==> config.mk <==
export PLATFORM = ihp-sg13g2
export DESIGN_NAME = bias_accum_relu
export DESIGN_NICKNAME = d
export VERILOG_FILES = /design/src/rtl/bias_accum_relu.sv
export SDC_FILE = /design/constraint.sdc
export NUM_CORES = 2
export LEC_CHECK = 0
export BUFFER_PORTS_ARGS = -buffer_cell sg13g2_buf_2
export CORE_AREA = 20 20 526 529
export DETAILED_ROUTE_END_ITERATION = 10
export DIE_AREA = 0 0 546 549
export GPL_ROUTABILITY_DRIVEN = 0
export GPL_TIMING_DRIVEN = 0
export PLACE_DENSITY_LB_ADDON = 0.25
export SLEW_MARGIN = 20
export SYNTH_ARGS = -nofsm -noshare
export SYNTH_HDL_FRONTEND = slang
export SYNTH_SLANG_ARGS = --single-unit
==> constraint.sdc <==
create_clock -name clk -period 23.7 [get_ports clk]
set_clock_uncertainty 0.2 [all_clocks]
set_input_delay 4.74 -clock clk [delete_from_list [all_inputs] [get_ports clk]]
set_output_delay 4.74 -clock clk [all_outputs]
set_load 0.05 [all_outputs]
==> src/rtl/bias_accum_relu.sv <==
// ============================================================================
// Module      : bias_accum_relu
// Description : Per-lane partial-sum accumulator with bias add, ReLU and
//               18-bit saturation, presented under a valid/ready handshake.
// Revision    : 1.0 - initial release
// ============================================================================
`default_nettype none

module bias_accum_relu #(
  parameter int N_adder_tree = 16,
  parameter int DW           = 18,
  parameter int ACC_W        = 24,
  parameter int N_CHUNKS     = 4
) (
  input  logic                       clk,
  input  logic                       rst,
  input  logic                       layer_start,
  input  logic                       in_valid,
  output logic                       in_ready,
  input  logic [N_adder_tree*DW-1:0] psum,
  input  logic [N_adder_tree*DW-1:0] bias,
  output logic                       out_valid,
  input  logic                       out_ready,
  output logic [N_adder_tree*DW-1:0] out_data,
  output logic [5:0]                 beat_cnt
);

  localparam int         c_vec_w     = N_adder_tree * DW;
  localparam logic [5:0] c_last_beat = 6'(N_CHUNKS - 1);

  logic               r_out_valid;
  logic [c_vec_w-1:0] r_out_data;
  logic [5:0]         r_beat_cnt;

  logic               w_accept;
  logic               w_first;
  logic               w_final;
  logic [c_vec_w-1:0] w_lane_result;

  // A stalled result blocks every beat, so accumulators freeze with it.
  assign in_ready = !r_out_valid || out_ready;
  assign w_accept = in_valid && in_ready && !layer_start;
  assign w_first  = (r_beat_cnt == 6'd0);
  assign w_final  = (r_beat_cnt == c_last_beat);

  generate
    for (genvar i = 0; i < N_adder_tree; i++) begin : g_lane
      logic [ACC_W-1:0] r_acc;
      logic [ACC_W-1:0] w_acc_base;
      logic [ACC_W-1:0] w_psum_ext;
      logic [ACC_W-1:0] w_acc_next;
      logic [ACC_W:0]   w_bias_ext;
      logic [ACC_W:0]   w_sum;
      logic [DW-1:0]    w_relu;

      // Beat 0 ignores the accumulator, so stale contents never need clearing.
      assign w_acc_base = w_first ? '0 : r_acc;
      assign w_psum_ext = {{(ACC_W-DW){psum[DW*i+DW-1]}}, psum[DW*i +: DW]};
      assign w_bias_ext = {{(ACC_W+1-DW){bias[DW*i+DW-1]}}, bias[DW*i +: DW]};
      assign w_acc_next = w_acc_base + w_psum_ext;

      assign w_sum = {w_acc_base[ACC_W-1], w_acc_base}
                   + {w_psum_ext[ACC_W-1], w_psum_ext}
                   + w_bias_ext;

      always_comb begin
        w_relu = w_sum[DW-1:0];
        if (w_sum[ACC_W]) begin
          w_relu = '0;
        end else if (|w_sum[ACC_W-1:DW-1]) begin
          w_relu = {1'b0, {(DW-1){1'b1}}};
        end
      end

      always_ff @(posedge clk or posedge rst) begin
        if (rst) begin
          r_acc <= '0;
        end else if (w_accept && !w_final) begin
          r_acc <= w_acc_next;
        end
      end

      assign w_lane_result[DW*i +: DW] = w_relu;
    end
  endgenerate

  always_ff @(posedge clk or posedge rst) begin
    if (rst) begin
      r_beat_cnt <= '0;
    end else if (layer_start) begin
      r_beat_cnt <= '0;
    end else if (w_accept) begin
      r_beat_cnt <= w_final ? 6'd0 : r_beat_cnt + 6'd1;
    end
  end

  // A final beat landing while the old result drains keeps valid high.
  always_ff @(posedge clk or posedge rst) begin
    if (rst) begin
      r_out_valid <= 1'b0;
      r_out_data  <= '0;
    end else if (w_accept && w_final) begin
      r_out_valid <= 1'b1;
      r_out_data  <= w_lane_result;
    end else if (r_out_valid && out_ready) begin
      r_out_valid <= 1'b0;
    end
  end

  assign out_valid = r_out_valid;
  assign out_data  = r_out_data;
  assign beat_cnt  = r_beat_cnt;

endmodule

`default_nettype wire
==> out/qor.yml <==
synth_warnings: 1
outcome: "complete, but fails checks"
placed_area_um2: 187000
overflow: 0
min_period_over_period: 1.05
dp_hpwl_mm: 585
htree_levels: 4
path_common_cell: "buf_1"
synth_cell_types: 39
cts_resized: 0
syn_area_um2: 176000
fp.dieArea_um2: 300000
crit_required_ps: 23770
cts_tree: "built"
power_density_nw_per_um2: 41.5
cts.reportedPaths.clkPinSlew_ps: 30
vias: 128000
clockBufferDepth: 3
buffer_ports.inserted: 435
grt_max_degree: 17
synth-seq-cells: 663
viasPerCell: 7.44
synthFlopType: "dfrbpq_1"
p_leak_nw: 4930
postLayoutCellArea_um2: 192000
synthCells: 15700
min_path_type: "reg -> reg"
num_rows: 133
grt_pass1_wl_mm: 968
setup_viol: 53
cts_buffers: 100
preCtsSetupSlack_ps: 577
multiInputGateArea_um2: 117000
clock-sinks: 663
root_buffer: "buf_16"
max_freq_mhz: 40.3
die_h_um: 549
holdBufCountCts: 0
rr_startpoint: "beat_cnt[3]"
tap_cells: 0
final-seq-area_um2: 32500
hold_depth: 2
antenna_found_initial: 61
peakVddDrop_uv: 1740
nets: 17800
final_common_cell: "buf_1"
wl_mm: 728
detail-route-antenna-nets: 0
fin_ws_ps: -1090
worstMarginPinSlew_ps: 1110
drive_gt1_frac: 0.0821
drv_slew: 0
min_period_ps: 24790
core_area_um2: 254000
endpoint_kind: "flop"
yosysSeqAreaShare: 0.185
avgRoutedWirePerCell_um: 42.2
io_pins: 877
worstSetupStartpointType: "flop"
cts_setup_buffers: 0
cp-startpoint: "beat_cnt[3]"
grt_pass1_vias: 109000
drv_fanout: 12
hold_path_startpoint: "out_data[149]"
critPathSlowestCell: "buf_1"
start_util: 0.691
drcViolationCount: 0
rr_worst_depth: 62
finalHoldViolations: 0
r2r_end: "g_lane[2].r_acc[22]"
clkLatencyLatePin_ps: 410
final_util: 0.756
dr.first_iter.drc_count: 18500
max_cap_viol_count: 0
fill_cells: 12700
worstSetupPathType: "reg -> reg"
area_growth_pct: 9.37
holdWs_ps: 80.9
crit_fanout: 12
critPathBufInv: 58
critical_path_arrival_ps: 24850
slew_headroom: 0.556
layout_common_cells: "2607 x buf_1, 1898 x o21ai_1, 1759 x nand2_1"
rsz0062_at_grt: "false"
min_to: "out_data[149]"
reg2reg_slack_ps: -1090
cpPeakStageDelay_ps: 770
violations: "fanout limit, setup timing"
dr.pass1.iters: 8
cp_top_family: "buffers and inverters"
tns_ps: -26040
die_w_um: 546
syn_avg_cell_area_um2: 11.2
globalRouteTotalUtil: 0.298
==> how the worst max path moves through the flow <==
stage / end / cells after the start
6_report: g_lane[2].r_acc[22] / 62
5_1_grt: g_lane[10].r_acc[3] / 62
4_1_cts: g_lane[10].r_acc[3] / 62
3_5_place_dp: g_lane[2].r_acc[22] / 62
3_3_place_gp: out_data[120] / 2
2_1_floorplan: beat_cnt[0] / 1
==> cell usage after synthesis, types with 5 or more instances <==
| library cell | number | area share |
|---|---|---|
| inv_1 | 702 | 0.022 |
| or3_1 | 62 | 0.0045 |
| nor2_1 | 1427 | 0.059 |
| a21o_1 | 335 | 0.024 |
| o21ai_1 | 1898 | 0.098 |
| nand2_2 | 5 | 0.00031 |
| buf_16 | 14 | 0.0036 |
| nor2_2 | 7 | 0.00043 |
| and3_1 | 138 | 0.010 |
| nor4_2 | 40 | 0.0050 |
| buf_1 | 1664 | 0.069 |
| xor2_1 | 309 | 0.026 |
| buf_4 | 211 | 0.017 |
| buf_8 | 96 | 0.013 |
| xnor2_1 | 838 | 0.069 |
| nand2b_1 | 285 | 0.015 |
| a221oi_1 | 415 | 0.034 |
| dfrbpq_1 | 663 | 0.18 |
| and2_1 | 454 | 0.023 |
| a21oi_2 | 26 | 0.0021 |
| nor3_2 | 29 | 0.0027 |
| nor2b_1 | 136 | 0.0070 |
| mux2_1 | 175 | 0.018 |
| nor4_1 | 135 | 0.0084 |
| nor3_1 | 416 | 0.021 |
| nand3b_1 | 60 | 0.0043 |
| nand2_1 | 1759 | 0.073 |
| buf_2 | 431 | 0.022 |
| or4_1 | 41 | 0.0034 |
| a21oi_1 | 1274 | 0.066 |
| nand4_1 | 218 | 0.014 |
| and4_1 | 34 | 0.0028 |
| nand3_1 | 556 | 0.029 |
| or2_1 | 226 | 0.012 |
| a22oi_1 | 591 | 0.037 |
==> metal layers <==
layer | vias up | GRT usage | routed length, um
Metal5 | - | 0.0487 | 49800
Metal4 | 3357 | 0.156 | 163000
Metal3 | 12800 | 0.463 | 293000
Metal2 | 56000 | 0.540 | 222000
Metal1 | 56400 | - | -
==> state kept, by name, summed over array words and instances, names as in the netlist <==
| name | cells |
|---|---|
| beat_cnt | 6 |
| g_lane.r_acc | 384 |
| out_data | 272 |
| out_valid | 1 |
==> worst min-delay path: cells and delay by family (launching register included) <==
family	cells	cell delay, ps
compound gates	1	40
flops	1	170
simple gates	1	40
==> area by class of cell <==
class | count | area share
Clock buffer | 113 | 0.0267
Antenna cell | 78 | 0.00221
Buffer | 2416 | 0.114
Sequential cell | 663 | 0.169
Multi-Input combinational cell | 11900 | 0.611
Clock inverter | 1 | 0.0000283
Tie cell | 16 | 0.000604
Timing Repair Buffer | 1378 | 0.0562
Inverter | 704 | 0.0200
==> logic make-up after synthesis <==
group | count (synthesis) | synth area share
compound gates | 4539 | 0.261
xor+xnor | 1147 | 0.0948
buf+inv | 3120 | 0.147
flops | 663 | 0.185
mux | 176 | 0.0183
other cells | 1 | 0.0000413
simple gates | 6029 | 0.294
==> where the power goes <==
| group | total (mW) | switching (mW) | internal (mW) |
|---|---|---|---|
| Sequential | 2.20 | 0.113 | 2.08 |
| Clock | 1.12 | 0.420 | 0.692 |
| Combinational | 4.65 | 3.02 | 1.63 |
| Total | 7.96 | 3.56 | 4.40 |
==> metrics by stage <==
stage          total power, mW  cells
2_1_floorplan             5.40  15700
5_1_grt                   8.21  17200
4_1_cts                   7.70  17200
3_3_place_gp              6.45  16100
6_report                  7.96  17300
3_5_place_dp              6.60  17100
(Power assumes the default switching activity.)
